===== src/rtl/seq_det_pkg.sv =====
// rtl/seq_det_pkg.sv - shared types and next-state table builder for the serial pattern detector
package seq_det_pkg;

  localparam int MAX_PAT_W = 32;

  // Longest j < width where the first j pattern bits equal the last j bits of the string
  // formed by the first `state` pattern bits followed by b (the whole pattern on a match).
  function automatic int next_state(input logic [MAX_PAT_W-1:0] pattern, input int width,
                                    input logic b, input int state, input logic ovl);
    logic [MAX_PAT_W:0] s;
    int len;
    int best;
    logic ok;
    logic is_match;
    s = '0;
    best = 0;
    is_match = (state == width - 1) && (b == pattern[0]);
    if (is_match) begin
      len = width;
      for (int i = 0; i < MAX_PAT_W; i++)
        if (i < width) s[i] = pattern[width-1-i];
    end else begin
      len = state + 1;
      for (int i = 0; i < MAX_PAT_W; i++)
        if (i < state) s[i] = pattern[width-1-i];
      s[state] = b;
    end
    if (!(is_match && !ovl)) begin
      for (int j = 1; j < MAX_PAT_W; j++) begin
        if (j < width && j <= len) begin
          ok = 1'b1;
          for (int i = 0; i < MAX_PAT_W; i++)
            if (i < j && s[len-j+i] != pattern[width-1-i]) ok = 1'b0;
          if (ok) best = j;
        end
      end
    end
    return best;
  endfunction

endpackage


===== src/rtl/sat_counter.sv =====
// rtl/sat_counter.sv - saturating up counter with priority synchronous clear
module sat_counter #(
  parameter int CNT_W = 8
) (
  input  logic             clk,
  input  logic             rst,
  input  logic             inc,
  input  logic             clr,
  output logic [CNT_W-1:0] cnt
);

  always_ff @(posedge clk) begin
    if (!rst)
      cnt <= '0;
    else if (clr)
      cnt <= '0;
    else if (inc && (cnt != '1))
      cnt <= cnt + 1'b1;
  end

endmodule


===== src/rtl/param_seq_detector.sv =====
// rtl/param_seq_detector.sv - Mealy serial pattern detector with table-driven next state
module param_seq_detector
  import seq_det_pkg::*;
#(
  parameter int               PAT_W   = 4,
  parameter logic [PAT_W-1:0] PATTERN = 4'b1010,
  parameter int               CNT_W   = 8
) (
  input  logic                     clk,
  input  logic                     rst,
  input  logic                     en,
  input  logic                     inp,
  input  logic                     ovl,
  input  logic                     cnt_clr,
  output logic                     y,
  output logic                     y_q,
  output logic [CNT_W-1:0]         match_cnt,
  output logic [$clog2(PAT_W)-1:0] state
);

  localparam int             SW   = $clog2(PAT_W);
  localparam logic [SW-1:0]  LAST = SW'(PAT_W - 1);

  logic [SW-1:0] nxt_tbl [PAT_W][2][2];
  logic [SW-1:0] state_nxt;

  // Table indexed [state][bit][ovl], fully resolved at elaboration.
  for (genvar k = 0; k < PAT_W; k++) begin : g_state
    for (genvar b = 0; b < 2; b++) begin : g_bit
      for (genvar o = 0; o < 2; o++) begin : g_ovl
        localparam int NS = next_state(MAX_PAT_W'(PATTERN), PAT_W, 1'(b), k, 1'(o));
        assign nxt_tbl[k][b][o] = NS[SW-1:0];
      end
    end
  end

  always_comb begin
    state_nxt = state;
    y         = 1'b0;
    if (en) begin
      if (32'(state) < PAT_W)
        state_nxt = nxt_tbl[state][inp][ovl];
      else
        state_nxt = '0;
      y = rst && (state == LAST) && (inp == PATTERN[0]);
    end
  end

  always_ff @(posedge clk) begin
    if (!rst) begin
      state <= '0;
      y_q   <= 1'b0;
    end else begin
      state <= state_nxt;
      y_q   <= y;
    end
  end

  sat_counter #(.CNT_W(CNT_W)) u_cnt (
    .clk (clk),
    .rst (rst),
    .inc (y),
    .clr (cnt_clr),
    .cnt (match_cnt)
  );

endmodule


===== config.mk =====
export PLATFORM = ihp-sg13g2
export DESIGN_NAME = param_seq_detector
export DESIGN_NICKNAME = d
export VERILOG_FILES = /design/src/rtl/seq_det_pkg.sv /design/src/rtl/sat_counter.sv /design/src/rtl/param_seq_detector.sv
export SDC_FILE = /design/constraint.sdc
export NUM_CORES = 1
export LEC_CHECK = 0
export ABC_CLOCK_PERIOD_IN_PS = 1610
export BUFFER_PORTS_ARGS = -buffer_cell sg13g2_buf_2
export CAP_MARGIN = 10
export CORE_AREA = 22 22 85 88
export DETAILED_ROUTE_END_ITERATION = 10
export DIE_AREA = 0 0 107 110
export GPL_TIMING_DRIVEN = 0
export PLACE_DENSITY_LB_ADDON = 0.12
export SLEW_MARGIN = 20
export SYNTH_ARGS = -nofsm -noshare
export SYNTH_HDL_FRONTEND = slang
export SYNTH_SLANG_ARGS = --single-unit

===== constraint.sdc =====
create_clock -name clk -period 1.61 [get_ports clk]
set_clock_uncertainty 0.05 [all_clocks]
set_input_delay 0.2415 -clock clk [delete_from_list [all_inputs] [get_ports clk]]
set_output_delay 0.2415 -clock clk [all_outputs]
set_load 0.005 [all_outputs]

=== Word-level counts from Yosys, hierarchy flattened ===
Index checks and enable logic that the tools add are counted.

* Order comparisons: 3
* Add/sub/neg operators: 1
* Multiplexer cells: 10
* Reductions and logical operators: 4
* Equal/unequal tests: 2
* Bitwise gates (word level): 5

{| class="wikitable"
|+ Operators by type and width
! operator !! number
|-
| binary-select mux 8 bit (select 2 bit) || 1
|-
| two-way mux 8 bit || 2
|-
| two-way mux 4 bit || 3
|-
| adder 8 x 1 -> 8 bit (second input constant) || 1
|-
| != test 8 bit (second input constant) || 1
|-
| two-way mux 2 bit || 3
|-
| greater-or-equal comparator 2 bit (second input constant) || 2
|-
| inverter 1 -> 2 bit || 2
|-
| greater-or-equal comparator 3 bit (second input constant) || 1
|-
| logical AND 1 bit || 3
|-
| inverter 2 -> 3 bit || 1
|-
| equality test 2 bit (second input constant) || 1
|-
| inverter 1 bit || 2
|-
| OR reduction 2 bit || 1
|-
| two-way mux 1 bit || 1
|}

* Register bits: 11
* Output and inout port bits: 12

=== Longest topological paths before layout ===
Gate-level depths: netlist of run 1.

* Word-level depth: 10
* Depth in mapped cells: 4

=== By module ===
From an unflattened synthesis of run 1, not the netlist that was laid out.

* Cells, all modules: 63
* Area total of the unflattened synthesis: 1,041.5 µm²

{| class="wikitable"
|+ Modules (own cells, without submodules)
! module !! cells each !! seq. area each (µm²) !! area each (µm²) !! times used
|-
| sat_counter || 46 || 391.9 || 776.6 || 1
|-
| param_seq_detector || 17 || 147.0 || 264.9 || 1
|}

=== Worst setup path before layout of run 1 ===
OpenSTA, ideal clock, no wires.

* Path type: input -> register
* Start: in inp
* End: reg u_cnt.cnt[5]
* Setup time: 123 ps
* Data arrival time: 861 ps
* Stages on the path: 4
* Path slack: 576 ps
* Buffers on the path: 0
* Path through: nand3b_1 -> nor3_2 -> and4_1 -> nor3_1

* Word-level cells in the longest chain between the ends: 4

{| class="wikitable"
|+ RTL lines
! element !! line !! RTL
|-
| start: declaration || param_seq_detector.sv:12 || <nowiki>input logic inp,</nowiki>
|-
| inverter 1 bit || param_seq_detector.sv:45 || <nowiki>y = rst && (state == LAST) && (inp == PATTERN[0]);</nowiki>
|-
| logical AND 1 bit || param_seq_detector.sv:45 ||
|-
| two-way mux 1 bit || param_seq_detector.sv:40 || <nowiki>if (en) begin</nowiki>
|-
| logical AND 1 bit || sat_counter.sv:17 || <nowiki>else if (inc && (cnt != '1))</nowiki>
|-
| end signal: assignment || sat_counter.sv:18 || <nowiki>cnt <= cnt + 1'b1;</nowiki>
|-
| end: declaration || sat_counter.sv:9 || <nowiki>output logic [CNT_W-1:0] cnt</nowiki>
|}

Every way passes these cells.
A chain may end at the register's enable or synchronous reset.

=== Worst setup path after layout of run 1 ===
* Start: reg state[0]
* End: out y

* Word-level cells in the longest chain between the ends: 4

{| class="wikitable"
|+ RTL lines
! element !! line !! RTL
|-
| start: declaration || param_seq_detector.sv:18 || <nowiki>output logic [$clog2(PAT_W)-1:0] state</nowiki>
|-
| start signal: assignment || param_seq_detector.sv:54 || <nowiki>state <= state_nxt;</nowiki>
|-
| equality test 2 bit || param_seq_detector.sv:45 ||
|-
| logical AND 1 bit (2 in series) || param_seq_detector.sv:45 ||
|-
| two-way mux 1 bit || param_seq_detector.sv:40 ||
|-
| end: declaration || param_seq_detector.sv:15 || <nowiki>output logic y,</nowiki>
|}

Every way passes these cells.

==> out/results.ini, run 1 <==
[outcome]
outcome = completed

[yosys]
synth_cell_types = 18
synth_top_area_cell = dfrbpq_1
synth_seq_area_share = 0.532
synth_cells = 62
synth_comb_area_leader = simple AND/OR/NAND/NOR gates
synth_top_area_frac = 0.532
synth_simple_gate_area_frac = 0.306
synth_warnings = 1
muxShareOfSynthArea = 0.0197
synth-compound-area-share = 0.108
ys_ff_latch = 11
synth_area_um2 = 1010
synthXorXnorAreaFrac = 0
syn_area_per_cell_um2 = 16.3
synthTopCellsByArea = dfrbpq_1, a21oi_1, nor3_1

[clocking]
hold_buffers = 0
cts_buffers = 3
postCtsSetupRepairBufs = 0
htreeDepth = 1
cts_resized = 0
insertion_delay_ps = 170
cts_tree = built
clockBufferDepth = 2
cts.sinks = 11
clk_pin_slew_ps = 70
root_buffer = buf_2

[job]
max_cap_violations = 0

[sta]
relSlewSlack = 0.893
max_freq_mhz = 769
worstMarginPinSlew_ps = 268
fanout_violations = 0
slew_viol_final = 0
rsz0062_at_grt = no
hold_ws_ps = 200
final_hold_viol_count = 0
period_needed_ps = 1300
fin_crit_sh = 0.807
setup_ws_ps = 310
setup_viol = 0
tns_ps = 0

[power_and_ir_drop]
pwr-share-clk = 0.201
p_leak_nw = 174
power_density_nw_per_um2 = 382
swShare = 0.143
power.switching_mw = 0.0695
power.total_mw = 0.485
p_int_mw = 0.416
seq_power_share = 0.761
vdd_ir_drop_max_mv = 1.50
p_comb_frac = 0.038

[detailed_routing]
drt_iter0_drc = 29
route.metal3.wl_um = 837
wl_metal2_um = 1080
viasPerCell = 5.40
wl_per_cell_um = 20.9
dr_total_vias = 502
antenna_left = 0
wl_metal4_um = 26
dr.pass1.iters = 3
wirelength_um = 1950
drc = 0

[layout]
final_common_cell = buf_2
layout.nets = 100
mostFrequentLayoutCells = buf_2, dfrbpq_1, tiehi, a21oi_1, nor2_1
drive_gt1_frac = 0.237
area_delta_synth_final_pct = 25.6
antenna_cells = 0
final_design_area_no_fill_um2 = 1270

[grt]
grt_pass1_vias = 508
grtUsageTotal = 0.0249
grt_pass1_wl_um = 3150
antenna_found_initial = 0
gr-total-overflow = 0
grt_max_degree = 8

[worst_setup_path]
cp_max_fo = 6
worstPathArrival_ps = 1010
crit_required_ps = 1320
critPathMaxStageDelay_ps = 260
critical-path-slowest-cell = nand3b_1
worstSetupPathType = flop to output port
end_kind = output port
worstPathCellList = nand3b_1 > nor2_1 > buf_2
start_kind = flop

[place]
gp_congestion = 0.476
port_buffers = 17
dp_worst_setup_slack_ps = 378
place_hpwl_um = 1550
place_area_um2 = 1240

[hold_path]
hp-class = primary input to flop

[floorplan]
die_area_um2 = 11800
die_h_um = 110
start_util = 0.251
pin_count = 18
row_count = 17
core_um2 = 4040
nWellTaps = 0
die_w_um = 107

sequential cells by signal, summed over array words and instances (netlist names):
name and cells:
state 2, u_cnt.cnt 8, y_q 1
through the flow:
stage,instances,utilization
finish,93,0.315
global route,93,0.315
CTS,93,0.315
detailed placement,89,0.307
global placement,89,0.307
floorplan,72,-
layer usage:
metal | vias up | GRT usage | part of all wire
Metal2 | 217 | 0.0605 | 0.56
Metal3 | 6 | 0.0411 | 0.43
Metal4 | 0 | 0 | 0.013
Metal5 | - | 0 | 0
Metal1 | 279 | - | -
logic make-up after synthesis:
| logic type | Yosys count |
|---|---|
| AO/OA/AOI/OAI | 12 |
| multiplexers | 1 |
| buffers and inverters | 5 |
| AND/OR/NAND/NOR | 32 |
| flip-flops | 11 |
| other | 1 |
power groups by stage:
stage                     Sequential (mW)  Combinational, mW  Clock, mW
after global routing                0.369             0.0208      0.110
after detailed placement            0.377             0.0182          0
after floorplan                     0.377            0.00959          0
after global placement              0.377             0.0181          0
final                               0.369             0.0182     0.0978
after CTS                           0.369             0.0183      0.102
synth_stat cells (all sizes together):
cell type  count
and3           1
inv            5
and2           3
a21oi          8
nand4          3
nand2b         1
nor3           7
dfrbpq        11
mux2           1
tiehi          1
nor2b          3
nor2           7
nand3b         1
o21ai          4
and4           3
nand3          1
nand2          2
final cells by class:
| type | instances | area [um^2] |
|---|---|---|
| flip-flops and latches | 11 | 539 |
| repair buffers | 17 | 154 |
| fillers | 283 | 2770 |
| multi-input cells | 45 | 439 |
| clock inverters | 1 | 5.44 |
| inverters | 5 | 27.2 |
| clock buffers | 3 | 27.2 |
| tie cells | 11 | 79.8 |
critical path, delay by kind of cell, from the launching register on:
| kind | cells | cell delay [ps] |
|---|---|---|
| simple gates | 2 | 490 |
| flops | 1 | 220 |
| buf+inv | 1 | 140 |
worst paths after layout:
check        slack, ps                 startpoint  cells after the start                        end
max                310      state[0]$_SDFFE_PN0P_                      3                          y
min                200                        rst                      2      state[1]$_SDFFE_PN0P_
max reg2reg        450      state[0]$_SDFFE_PN0P_                      4  u_cnt.cnt[6]$_SDFFE_PP0P_
min reg2reg        290  u_cnt.cnt[1]$_SDFFE_PP0P_                      2  u_cnt.cnt[1]$_SDFFE_PP0P_
Power figures use the tool's default switching activity.
==> inputs of run 2 (changes only) <==
Settings changed: ABC_CLOCK_PERIOD_IN_PS 1610 to 1200.
Clock period 1.61 ns to 1.2 ns, I/O delays scaled along.
==> out/results.ini, run 2 (same netlist as run 1, synthesis figures left out) <==
[place]
port_buffers = 17  ; unchanged
place_hpwl_um = 1550  ; unchanged
gp_congestion = 0.476  ; unchanged
dp_worst_setup_slack_ps = 29.1  ; -349 ps

[clocking]
cts.sinks = 11  ; unchanged
clk_pin_slew_ps = 70  ; about the same
hold_buffers = 0  ; unchanged
postCtsSetupRepairBufs = 3  ; +3
clockBufferDepth = 2  ; unchanged
root_buffer = buf_2
insertion_delay_ps = 170  ; about the same
cts_buffers = 3  ; unchanged
cts_resized = 0  ; unchanged
cts_tree = built
htreeDepth = 1  ; unchanged

[power_and_ir_drop]
p_leak_nw = 173  ; -0.72%
power_density_nw_per_um2 = 504  ; +32%
vdd_ir_drop_max_mv = 2.01  ; +34%

[worst_setup_path]
worstPathArrival_ps = 1100  ; +90 ps
crit_required_ps = 1200  ; -120 ps
critical-path-slowest-cell = dfrbpq_1
cpLargestDelayFamily = simple AND/OR/NAND/NOR gates
worstPathCellList = nand3b_1 > buf_1 > nor3_2 > and4_1 > nor3_1
worstSetupPathType = flop to flop
start_kind = flop
critPathMaxStageDelay_ps = 220  ; -40 ps
cp_max_fo = 7  ; +1
path_buf_inv = 1  ; unchanged
end_kind = flop

[detailed_routing]
drt_iter0_drc = 28  ; -3.4%
dr.pass1.iters = 3  ; unchanged
wirelength_um = 1980  ; +1.8%
wl_per_cell_um = 20.7  ; -1.3%
dr_total_vias = 499  ; -0.60%
antenna_left = 0  ; unchanged
viasPerCell = 5.20  ; -3.7%
drc = 0  ; unchanged

[layout]
drive_gt1_frac = 0.229  ; -0.00739
antenna_cells = 0  ; unchanged
layout.nets = 103  ; +3.0%
largest_register_ffs = 8  ; unchanged
largest_register = u_cnt.cnt
area_delta_synth_final_pct = 27.8
final_common_cell = buf_2
reg_top3 = u_cnt.cnt (8), state (2), y_q (1)
mostFrequentLayoutCells = buf_2, dfrbpq_1, tiehi, a21oi_1, nor2_1

[grt]
gr-total-overflow = 0  ; unchanged
grt_max_degree = 8  ; unchanged
grt_pass1_wl_um = 3190  ; +1.4%
grt_pass1_vias = 525  ; +3.3%
antenna_found_initial = 0  ; unchanged
grtUsageTotal = 0.0252  ; +0.000359

[floorplan]
nWellTaps = 0  ; unchanged
die_h_um = 110  ; unchanged
die_area_um2 = 11800  ; unchanged
core_um2 = 4040  ; unchanged
row_count = 17  ; unchanged
die_w_um = 107  ; unchanged
start_util = 0.251  ; unchanged
pin_count = 18  ; unchanged

[sta]
period_needed_ps = 1100
final_hold_viol_count = 0  ; unchanged
fanout_violations = 0  ; unchanged
slew_viol_final = 0  ; unchanged
worstMarginPinSlew_ps = 225  ; -42.8 ps
max_freq_mhz = 905
setup_viol = 0  ; unchanged
tns_ps = 0  ; unchanged
hold_ws_ps = 139  ; -60.8 ps
fin_crit_sh = 0.920
relSlewSlack = 0.910  ; +0.0171
setup_ws_ps = 95.5  ; -215 ps
rsz0062_at_grt = no

[hold_path]
hp-class = primary input to flop

[job]
max_cap_violations = 0  ; unchanged

[outcome]
outcome = completed

## run 2: cell types whose count changed in the layout (fill, tap and decap cells not counted)
cell   change
buf_1      +3
## run 2: layer usage
metal	vias to the layer above	global-route usage	wire length (um)
Metal2	208	0.0609	1110
Metal1	285	-	-
Metal5	-	0	0
Metal4	0	0	29
Metal3	6	0.0420	842
## run 2: layout make-up
| cell class | count | area, um^2 |
|---|---|---|
| clock inverters | 1 | 5.44 |
| clock buffers | 3 | 27.2 |
| inverters | 5 | 27.2 |
| multi-input cells | 45 | 439 |
| flip-flops and latches | 11 | 539 |
| tie cells | 11 | 79.8 |
| fillers | 282 | 2750 |
| repair buffers | 20 | 176 |
## run 2: where the power goes
part           total, mW  switching (mW)  internal (mW)
Sequential         0.496         0.00166          0.494
Combinational     0.0254          0.0136         0.0118
Clock              0.131          0.0779         0.0526
## run 2: final timing paths
check	from	endpoint	slack, ps	cells past startpoint
setup / recovery	state[0]$_SDFFE_PN0P_	u_cnt.cnt[6]$_SDFFE_PP0P_	100	5
hold / removal	rst	state[1]$_SDFFE_PN0P_	140	2
setup reg to reg	state[0]$_SDFFE_PN0P_	u_cnt.cnt[6]$_SDFFE_PP0P_	100	5
hold reg to reg	u_cnt.cnt[1]$_SDFFE_PP0P_	u_cnt.cnt[1]$_SDFFE_PP0P_	290	2
## run 2: through the flow
stage | total power, mW | instance area (um^2) | cells | util
CTS | 0.658 | 1290 | 96 | 0.320
finish | 0.652 | 1290 | 96 | 0.320
detailed placement | 0.530 | 1240 | 89 | 0.307
global route | 0.671 | 1290 | 96 | 0.320
global placement | 0.530 | 1240 | 89 | 0.307
floorplan | 0.518 | 1090 | 72 | -
